--- src/rtl/ps2_pkg.sv ---
// Shared types and constants for the PS/2 receive front end.
package ps2_pkg;

   typedef enum logic [1:0] {
      ST_IDLE   = 2'd0,
      ST_DATA   = 2'd1,
      ST_PARITY = 2'd2,
      ST_STOP   = 2'd3
   } ps2_state_t;

   localparam int unsigned FRAME_DATA_BITS = 8;

   localparam int unsigned OVF_BIT   = 15;
   localparam int unsigned PERR_BIT  = 14;
   localparam int unsigned COUNT_LSB = 8;

endpackage

--- src/rtl/ps2_rx_fifo_byte_fifo.sv ---
// Small circular byte buffer; a pop frees its slot for a push in the same cycle.
module byte_fifo
   import ps2_pkg::*;
#(
   parameter int unsigned DEPTH = 8
) (
   input  logic                       clk,
   input  logic                       rst,
   input  logic                       push,
   input  logic [FRAME_DATA_BITS-1:0] din,
   input  logic                       pop,
   output logic [FRAME_DATA_BITS-1:0] dout,
   output logic [3:0]                 count,
   output logic                       full,
   output logic                       empty
);

   localparam int unsigned AW = (DEPTH > 1) ? $clog2(DEPTH) : 1;
   localparam logic [AW-1:0] PTR_LAST = AW'(DEPTH - 1);

   logic [FRAME_DATA_BITS-1:0] r_mem [DEPTH];
   logic [AW-1:0]              r_wptr;
   logic [AW-1:0]              r_rptr;
   logic [3:0]                 r_count;
   logic                       w_pop;
   logic                       w_push;

   function automatic logic [AW-1:0] ptr_inc(input logic [AW-1:0] p);
      return (p == PTR_LAST) ? '0 : p + AW'(1);
   endfunction

   assign empty  = (r_count == 4'd0);
   assign full   = (r_count == 4'(DEPTH));
   assign w_pop  = pop & ~empty;
   assign w_push = push & (~full | w_pop);
   assign count  = r_count;
   assign dout   = r_mem[r_rptr];

   always_ff @(posedge clk) begin
      if (w_push) r_mem[r_wptr] <= din;
   end

   always_ff @(posedge clk or posedge rst) begin
      if (rst) begin
         r_wptr  <= '0;
         r_rptr  <= '0;
         r_count <= '0;
      end else begin
         if (w_push) r_wptr <= ptr_inc(r_wptr);
         if (w_pop)  r_rptr <= ptr_inc(r_rptr);
         r_count <= r_count + {3'd0, w_push} - {3'd0, w_pop};
      end
   end

endmodule

--- src/rtl/ps2_rx_fifo.sv ---
// PS/2 device-to-host deframer with parity check, watchdog and byte FIFO;
// presents FIFO head, count and sticky error flags as one bus word.
module ps2_rx_fifo
   import ps2_pkg::*;
#(
   parameter int unsigned FIFO_DEPTH = 8,
   parameter int unsigned TIMEOUT    = 50000
) (
   input  logic        clk,
   input  logic        rst,
   input  logic        ps2clk,
   input  logic        ps2data,
   input  logic        rd,
   output logic [31:0] out,
   output logic        irq
);

   localparam int unsigned WDW = $clog2(TIMEOUT + 1);
   localparam logic [WDW-1:0] WD_LAST = WDW'(TIMEOUT - 1);
   localparam int unsigned BCW = $clog2(FRAME_DATA_BITS);
   localparam logic [BCW-1:0] BIT_LAST = BCW'(FRAME_DATA_BITS - 1);

   logic r_clk_s1, r_clk_s2, r_clk_prev;
   logic r_dat_s1, r_dat_s2;
   ps2_state_t r_state, w_state_nxt;
   logic [FRAME_DATA_BITS-1:0] r_shift;
   logic [BCW-1:0] r_bitcnt;
   logic r_par;
   logic [WDW-1:0] r_wdog;
   logic r_ovf, r_perr, r_irq;
   logic w_fall, w_timeout, w_good, w_frame_end;
   logic w_push, w_perr_set, w_drop, w_accept;
   logic w_full, w_empty;
   logic [3:0] w_count;
   logic [FRAME_DATA_BITS-1:0] w_dout;

   // Synchronizers idle high so reset never fabricates a falling edge.
   always_ff @(posedge clk or posedge rst) begin
      if (rst) begin
         r_clk_s1   <= 1'b1;
         r_clk_s2   <= 1'b1;
         r_clk_prev <= 1'b1;
         r_dat_s1   <= 1'b1;
         r_dat_s2   <= 1'b1;
      end else begin
         r_clk_s1   <= ps2clk;
         r_clk_s2   <= r_clk_s1;
         r_clk_prev <= r_clk_s2;
         r_dat_s1   <= ps2data;
         r_dat_s2   <= r_dat_s1;
      end
   end

   assign w_fall      = r_clk_prev & ~r_clk_s2;
   assign w_timeout   = (r_state != ST_IDLE) & ~w_fall & (r_wdog == WD_LAST);
   assign w_good      = r_dat_s2 & (^{r_shift, r_par});
   assign w_frame_end = (r_state == ST_STOP) & w_fall;
   assign w_push      = w_frame_end & w_good;
   assign w_perr_set  = w_frame_end & ~w_good;
   // A pop in the same cycle frees a slot, so only push-on-full without rd drops.
   assign w_drop      = w_push & w_full & ~rd;
   assign w_accept    = w_push & ~w_drop;

   always_ff @(posedge clk or posedge rst) begin
      if (rst) r_state <= ST_IDLE;
      else     r_state <= w_state_nxt;
   end

   always_comb begin
      w_state_nxt = r_state;
      if (w_timeout) begin
         w_state_nxt = ST_IDLE;
      end else if (w_fall) begin
         unique case (r_state)
            ST_IDLE:   if (!r_dat_s2) w_state_nxt = ST_DATA;
            ST_DATA:   if (r_bitcnt == BIT_LAST) w_state_nxt = ST_PARITY;
            ST_PARITY: w_state_nxt = ST_STOP;
            ST_STOP:   w_state_nxt = ST_IDLE;
            default:   w_state_nxt = ST_IDLE;
         endcase
      end
   end

   always_ff @(posedge clk or posedge rst) begin
      if (rst) begin
         r_shift  <= '0;
         r_bitcnt <= '0;
         r_par    <= 1'b0;
      end else if (w_fall) begin
         case (r_state)
            ST_IDLE:   r_bitcnt <= '0;
            ST_DATA: begin
               r_shift  <= {r_dat_s2, r_shift[FRAME_DATA_BITS-1:1]};
               r_bitcnt <= r_bitcnt + BCW'(1);
            end
            ST_PARITY: r_par <= r_dat_s2;
            default:   ;
         endcase
      end
   end

   always_ff @(posedge clk or posedge rst) begin
      if (rst)                            r_wdog <= '0;
      else if (r_state == ST_IDLE || w_fall) r_wdog <= '0;
      else                                r_wdog <= r_wdog + WDW'(1);
   end

   always_ff @(posedge clk or posedge rst) begin
      if (rst) begin
         r_ovf  <= 1'b0;
         r_perr <= 1'b0;
         r_irq  <= 1'b0;
      end else begin
         r_ovf  <= w_drop | (r_ovf & ~rd);
         r_perr <= w_perr_set | (r_perr & ~rd);
         r_irq  <= w_accept;
      end
   end

   byte_fifo #(.DEPTH(FIFO_DEPTH)) u_fifo (
      .clk   (clk),
      .rst   (rst),
      .push  (w_push),
      .din   (r_shift),
      .pop   (rd),
      .dout  (w_dout),
      .count (w_count),
      .full  (w_full),
      .empty (w_empty)
   );

   always_comb begin
      out              = '0;
      out[OVF_BIT]     = r_ovf;
      out[PERR_BIT]    = r_perr;
      out[COUNT_LSB+:4] = w_count;
      out[7:0]         = w_empty ? 8'h00 : w_dout;
   end

   assign irq = r_irq;

endmodule

--- config.mk ---
export PLATFORM = asap7
export DESIGN_NAME = ps2_rx_fifo
export DESIGN_NICKNAME = d
export VERILOG_FILES = /design/src/rtl/ps2_pkg.sv /design/src/rtl/ps2_rx_fifo_byte_fifo.sv /design/src/rtl/ps2_rx_fifo.sv
export SDC_FILE = /design/constraint.sdc
export NUM_CORES = 1
export LEC_CHECK = 0
export ABC_AREA = 1
export ABC_CLOCK_PERIOD_IN_PS = 570
export BUFFER_PORTS_ARGS = -buffer_cell BUFx2_ASAP7_75t_R
export CELL_PAD_IN_SITES_DETAIL_PLACEMENT = 2
export CELL_PAD_IN_SITES_GLOBAL_PLACEMENT = 2
export CORE_AREA = 1 1 20.2 14.7
export CORNER = BC
export CTS_BUF_LIST = BUFx16f_ASAP7_75t_R
export CTS_CLUSTER_DIAMETER = 50
export CTS_CLUSTER_SIZE = 25
export DETAILED_ROUTE_END_ITERATION = 10
export DIE_AREA = 0 0 21.2 15.7
export PLACE_DENSITY = 0.68
export SETUP_SLACK_MARGIN = 50.0
export SLEW_MARGIN = 20
export SYNTH_ARGS = -nofsm -noshare
export SYNTH_HDL_FRONTEND = slang
export SYNTH_SLANG_ARGS = --single-unit
--- constraint.sdc ---
# times in ps, capacitances in fF
create_clock -name clk -period 570 [get_ports clk]
set_clock_uncertainty 10 [all_clocks]
set_input_delay 28.5 -clock clk [delete_from_list [all_inputs] [get_ports clk]]
set_output_delay 28.5 -clock clk [all_outputs]
set_load 5 [all_outputs]
==> results of run 1 <==
-- power groups by stage --
stage          sequential, uW  clock, uW  combinational, uW
2_1_floorplan             401          0                573
3_3_place_gp              447          0                602
3_5_place_dp              448          0                606
4_1_cts                   441        267                609
5_1_grt                   446        275                635
6_report                  441        262                606
-- cell families (layout without fill, tap and decap cells) --
family / after synthesis / after routing / synth area share
flip-flops: 112 / 112 / 0.414
other: 2 / 66 / 0.000983
adder cells (fa/ha/maj): 1 / 1 / 0.00229
XOR/XNOR: 18 / 18 / 0.0328
buffers and inverters: 121 / 104 / 0.0953
AO/OA/AOI/OAI: 190 / 190 / 0.200
AND/OR/NAND/NOR: 227 / 227 / 0.255
-- stage by stage --
step                      setup WS (ps)  power [uW]
after detailed placement            160        1050
after CTS                           123        1320
after floorplan                     281         974
after global routing               99.5        1360
final                               117        1310
after global placement              164        1050
-- per-layer routing --
metal | global-route usage | routed length, um | part of all wire | up-vias
M7 | 0 | 0 | 0 | -
M6 | 0 | 0 | 0 | 0
M5 | 0.0161 | 39 | 0.019 | 0
M4 | 0.0187 | 99 | 0.047 | 44
M3 | 0.144 | 966 | 0.46 | 201
M2 | 0.199 | 993 | 0.47 | 3409
M1 | - | - | - | 2242
-- tightest hold or removal path, delay by kind of cell --
kind,cells,cell delay (ps)
AO/OA/AOI/OAI,1,18
buffers and inverters,2,23
-- cell usage after synthesis (all sizes together) --
cell type	n	share of area
NAND3	27	0.049
OR3	2	0.0020
OA21	29	0.033
NOR3	2	0.0051
NAND2	66	0.066
DFFHQN	64	0.21
AO21	137	0.13
BUF	61	0.066
FA	1	0.0023
TIEHI	1	0.00049
AND3	36	0.035
XNOR2	3	0.0057
AND2	11	0.011
AOI21	15	0.020
OAI21	5	0.0066
INV	60	0.030
OR4	18	0.021
AO32	2	0.0026
AND4	19	0.022
NOR2	46	0.045
AO22	2	0.0029
TIELO	1	0.00049
DFFASRHQN	48	0.20
XOR2	15	0.027
-- flip-flops by register name (all words and copies together), names as in the netlist --
name,cells
r_dat_s2,1
u_fifo.r_rptr,3
r_state,2
r_ovf,1
irq,1
u_fifo.r_mem,64
r_par,1
r_bitcnt,3
r_clk_s1,1
r_perr,1
r_clk_s2,1
r_shift,8
r_clk_prev,1
r_wdog,16
r_dat_s1,1
u_fifo.count,4
u_fifo.r_wptr,3
-- final timing paths --
kind                                  start            endpoint  slack [ps]
max                        u_fifo.r_rptr[0]              out[4]         117
min in group asynchronous               rst           r_wdog[6]          30
max in group asynchronous               rst     u_fifo.count[0]         437
max reg2reg                      r_shift[5]  u_fifo.r_mem[4][1]         152
min                                      rd              r_perr          10
min reg2reg                        r_clk_s1            r_clk_s2          21
-- area by class of cell --
class	count	share of cell area
tie	66	0.0306
sequential	112	0.391
inverter	60	0.0280
tap	100	0.0309
clock buffer	9	0.0306
multi-input combinational	436	0.462
clock inverter	7	0.00402
timing repair buffer	28	0.0233
==> run metrics, run 1 <==
Final Instance Area=94.4 um2; # DRC=0; IO Count=38; final instance count without filler cells=818; row count=50; total gr overflow=0; dpl hpwl=1.48 mm; vias after detailed routing=5896; placed cells=796; CTS tree=built; Avg Inst Size Synth=0.133 um2; post-CTS resize count=0; Global Route Usage Sum=0.0775; clk root buf=BUFx16f; first-pass GRT wire length=3.22 mm; DIE AREA=333 um2; R2R depth=10; most frequent cells in the layout=AO21x1 (137), NAND2x1 (65), DFFHQNx1 (64), INVx1 (63); Synth Register Bits=112; Worst path most repeated cell=AO21x1; Flop pwr share=0.337; CP required=532 ps; clock group share of total power=0.200; DRT Wirelength=2.10 mm; FILL cells=1497; Max H-tree Level=3; final hold violation count=0; Post-CTS Repair Setup Buffers=0; final setup fails=0; Area growth, synth to finish=5.99%; worst ir drop on vdd=3480 uV; final core occ=0.365; post-synthesis sequential area ratio=0.414; Setup TNS Final=0 ps; register area=36.9 um2; synthesized area=89.0 um2; Die W=21.2 um; post-synthesis cell type count=32; Routed WL per cell=2.57 um; clock sinks=112; P_sw=552 uW; Vias/cell=7.21; fmax=2210 MHz; leakage power=0.0512 uW; Internal Power=757 uW; Comb power frac=0.463; Port Buffers=19; Cell Area, Placed=90.7 um2; cell count along the critical path=6; Worst-Margin Slew=212 ps; Slew HR=0.337; most common cell after layout, fill and taps aside=AO21x1; CP delay by family, top=buffers and inverters; Hold Path Depth=3; sw frac=0.422; worst hold path class=primary input to flop; fraction of the cycle the final worst path needs=0.795; clock latency on the worst-skew pair=40 ps; drt pass-1 iters=4; worst-path cell chain=INVx1 -> AO21x1 -> AO21x1 -> AO21x1 -> AOI21x1 -> BUFx2; final net count=719; critical path launch point type=flop; CTS Hold Buffers Added=6; pin count of the biggest net entering global routing=39; share of post-route cells with drive strength above 1=0.138; hold_ws=10.0 ps; CP endpoint kind=output port; RSZ-0062 raised after global routing=false; Buf/Inv on CP=2; cts bufs inserted=9; outcome=completed; Core ar.=259 um2; MaxCap Viol Count=0; pwr dens=13900 nW/um2; max-slew violation count=0; cells after synthesis=671; Routed Antenna Nets=0; DR iter-0 viols=130; Die H=15.7 um; number of global-route vias before repair=5670; CP Class=flop to output port; ant diodes=0; Clock Pin Slew Worst Setup and Hold Paths=15 ps; CP max stage cell=INVx1; Largest stage delay, worst path=126 ps; synth warn=1; crit path max fanout=34; GPL Wtd Cong=0.559; multi-input logic area=43.6 um2; Tmin final=453 ps; Initial Utilization=0.344; Worst EP arrival=415 ps; clk buf depth=2
Note: power is estimated with default switching activity, not from simulation.
==> run 2: changes to the inputs <==
--- a/config.mk
+++ b/config.mk
@@ -6,7 +6,7 @@
 export NUM_CORES = 1
 export LEC_CHECK = 0
 export ABC_AREA = 1
-export ABC_CLOCK_PERIOD_IN_PS = 570
+export ABC_CLOCK_PERIOD_IN_PS = 370
 export BUFFER_PORTS_ARGS = -buffer_cell BUFx2_ASAP7_75t_R
 export CELL_PAD_IN_SITES_DETAIL_PLACEMENT = 2
 export CELL_PAD_IN_SITES_GLOBAL_PLACEMENT = 2
@@ -17,7 +17,7 @@
 export CTS_CLUSTER_SIZE = 25
 export DETAILED_ROUTE_END_ITERATION = 10
 export DIE_AREA = 0 0 21.2 15.7
-export PLACE_DENSITY = 0.68
+export PLACE_DENSITY = 0.7
 export SETUP_SLACK_MARGIN = 50.0
 export SLEW_MARGIN = 20
 export SYNTH_ARGS = -nofsm -noshare
==> constraint.sdc (replaced) <==
# times in ps, capacitances in fF
create_clock -name clk -period 370 [get_ports clk]
set_clock_uncertainty 10 [all_clocks]
set_input_delay 18.5 -clock clk [delete_from_list [all_inputs] [get_ports clk]]
set_output_delay 18.5 -clock clk [all_outputs]
set_load 5 [all_outputs]
==> run 2 against run 1 <==
  * Clock power is 61% higher
  * Final cell count is 3.3% higher
  * Largest cell class unchanged
  * Combinational power is 68% higher
  * Critical endpoint is now u_fifo.count[2]
  * First-iteration DRC count is 13% higher
  * Setup slack worse by 55 ps
  * Count of clock-buffer cells in the layout stayed put
==> run metrics, run 2 (synthesized netlist as in run 1, its figures left out) <==
number of global-route vias before repair=5756 (was 5670); Core ar.=259 um2 (unchanged); Worst-Margin Slew=172 ps (was 212 ps); CP startpoint=r_shift[3] (was u_fifo.r_rptr[0]); vias after detailed routing=5942 (was 5896); R2R depth=12 (was 10); IO Count=38 (unchanged); critical path launch point type=flop (unchanged); drt pass-1 iters=5 (was 4); Die W=21.2 um (unchanged); DIE AREA=333 um2 (unchanged); Largest stage delay, worst path=56 ps (was 126 ps); outcome=completed (unchanged); cts bufs inserted=9 (unchanged); CP max stage cell=DFFASRHQNx1 (was INVx1); CP Class=flop to flop (was flop to output port); Global Route Usage Sum=0.0752 (was 0.0775); Die H=15.7 um (unchanged); RSZ-0062 raised after global routing=false (unchanged); CP endpoint kind=flop (was output port); DRT Wirelength=2.03 mm (was 2.10 mm); worst hold path class=primary input to asynchronous set/reset pin (was primary input to flop); final net count=746 (was 719); Critical R2R Launch=r_shift[3] (was r_shift[5]); most frequent cells in the layout=AO21x1 (137), NAND2x1 (65), DFFHQNx1 (64), INVx1 (59) (was AO21x1 (137), NAND2x1 (65), DFFHQNx1 (64), INVx1 (63)); Area growth, synth to finish=9.12% (was 5.99%); fraction of the cycle the final worst path needs=0.835; most common cell after layout, fill and taps aside=AO21x1 (unchanged); CP required=384 ps (was 532 ps); Tmin final=309 ps; Worst path most repeated cell=XOR2x2 (was AO21x1); clock latency on the worst-skew pair=41 ps (was 40 ps); first-pass GRT wire length=3.14 mm (was 3.22 mm); final hold violation count=0 (unchanged); final setup fails=0 (unchanged); clock sinks=112 (unchanged); GRT M3 Usage=0.135 (was 0.144); reg-to-reg slack, setup=61 ps (was 152 ps); clk buf depth=2 (unchanged); Initial Utilization=0.344 (unchanged); total gr overflow=0 (unchanged); CTS tree=built (unchanged); Max H-tree Level=3 (unchanged); pwr dens=21200 nW/um2 (was 13900 nW/um2); Setup TNS Final=0 ps (unchanged); share of post-route cells with drive strength above 1=0.174 (was 0.138); leakage power=0.0543 uW (was 0.0512 uW); RR Endpoint=u_fifo.count[2] (was u_fifo.r_mem[4][1]); worst-path cell chain=XOR2x2 -> NAND2x1 -> AOI21x1 -> NOR2x1 -> AOI21x1 -> NAND3x1 -> BUFx6f -> NOR3x1 -> INVx1 -> FAx1 -> XOR2x2 -> XOR2x2 (was INVx1 -> AO21x1 -> AO21x1 -> AO21x1 -> AOI21x1 -> BUFx2); ant diodes=0 (unchanged); Vias/cell=7.03 (was 7.21); GR Layer Usage M2=0.198 (was 0.199); worst ir drop on vdd=5590 uV (was 3480 uV); final core occ=0.375 (was 0.365); DR iter-0 viols=147 (was 130); Slew HR=0.462 (was 0.337); Port Buffers=19 (unchanged); Clock Pin Slew Worst Setup and Hold Paths=11 ps (was 15 ps); Biggest register=u_fifo.r_mem (unchanged); max-slew violation count=0 (unchanged); Routed WL per cell=2.40 um (was 2.57 um); dpl hpwl=1.47 mm (was 1.48 mm); row count=50 (unchanged); fmax=3240 MHz; Worst EP arrival=323 ps (was 415 ps); # DRC=0 (unchanged); M4 GRT Util=0.0173 (was 0.0187); Routed Antenna Nets=0 (unchanged); global route hottest layer=M2 (unchanged); MaxCap Viol Count=0 (unchanged); pin count of the biggest net entering global routing=33 (was 39); top flop regs=u_fifo.r_mem (64), r_wdog (16), r_shift (8) (unchanged); crit path max fanout=18 (was 34); GPL Wtd Cong=0.550 (was 0.559); max reg flops=64 (unchanged); clk root buf=BUFx16f (unchanged)
-- run 2: cell types whose count changed in the layout (fill, tap and decap cells not counted) --
cell          delta
INVx1            -4
INVx4            +2
INVx5            +1
BUFx6f           +1
CKINVDCx5p33     +1
BUFx2            +3
BUFx3           +23
INVx2            +1
INVx3            -1
-- run 2: what timing repair did --
item / 4_1_cts / 5_1_grt
hold buffers: 9 / 0
gates resized for setup: 0 / 3
gates cloned: 0 / 0
endpoints found under the hold margin: 4 / 0
setup endpoints to repair: 1 / 1
setup buffers: 6 / 8
-- run 2: worst max-delay path: cells and delay by family, from the launching register on --
family          cells  cell delay, ps
xor+xnor            3              86
flops               1              56
simple gates        4              56
buf+inv             2              36
compound gates      2              28
fa+ha+maj           1              19
-- run 2: final cells by class --
cell class,instances,area (um2)
well taps,100,2.92
inverters,60,2.64
clock inverters,7,0.787
repair buffers,55,4.58
clock buffers,9,2.89
tie cells,66,2.89
flip-flops and latches,112,36.9
multi-input cells,436,43.6
fillers,1488,162
-- run 2: report_power, final --
group / internal, uW / switching (uW)
clock network: 232 / 189
registers: 547 / 77.6
logic: 421 / 598
-- run 2: per-stage QoR --
step	instances	setup WS [ps]	instance area, um2	hold slack [ps]	power (uW)
after floorplan	735	80.6	91.8	-1.47	1500
after global placement	806	54.4	91.5	9.66	1610
after detailed placement	806	47.3	91.5	9.73	1630
after CTS	837	50.1	96.4	3.91	2060
after global routing	845	51.2	97.1	7.50	2140
final	845	61.2	97.1	6.06	2060
-- run 2: worst max path at each step --
stage	endpoint	slack, ps	cells after the start
floorplan	u_fifo.count[2]	81	11
global placement	u_fifo.count[2]	54	12
detailed placement	u_fifo.count[2]	47	12
CTS	u_fifo.count[2]	50	12
global route	u_fifo.count[2]	51	12
finish	u_fifo.count[2]	61	12
-- run 2: routing by layer --
layer / vias up / wire, um
M1: 2298 / -
M2: 3418 / 981
M3: 186 / 910
M4: 40 / 94
M5: 0 / 46
M6: 0 / 0
M7: - / 0
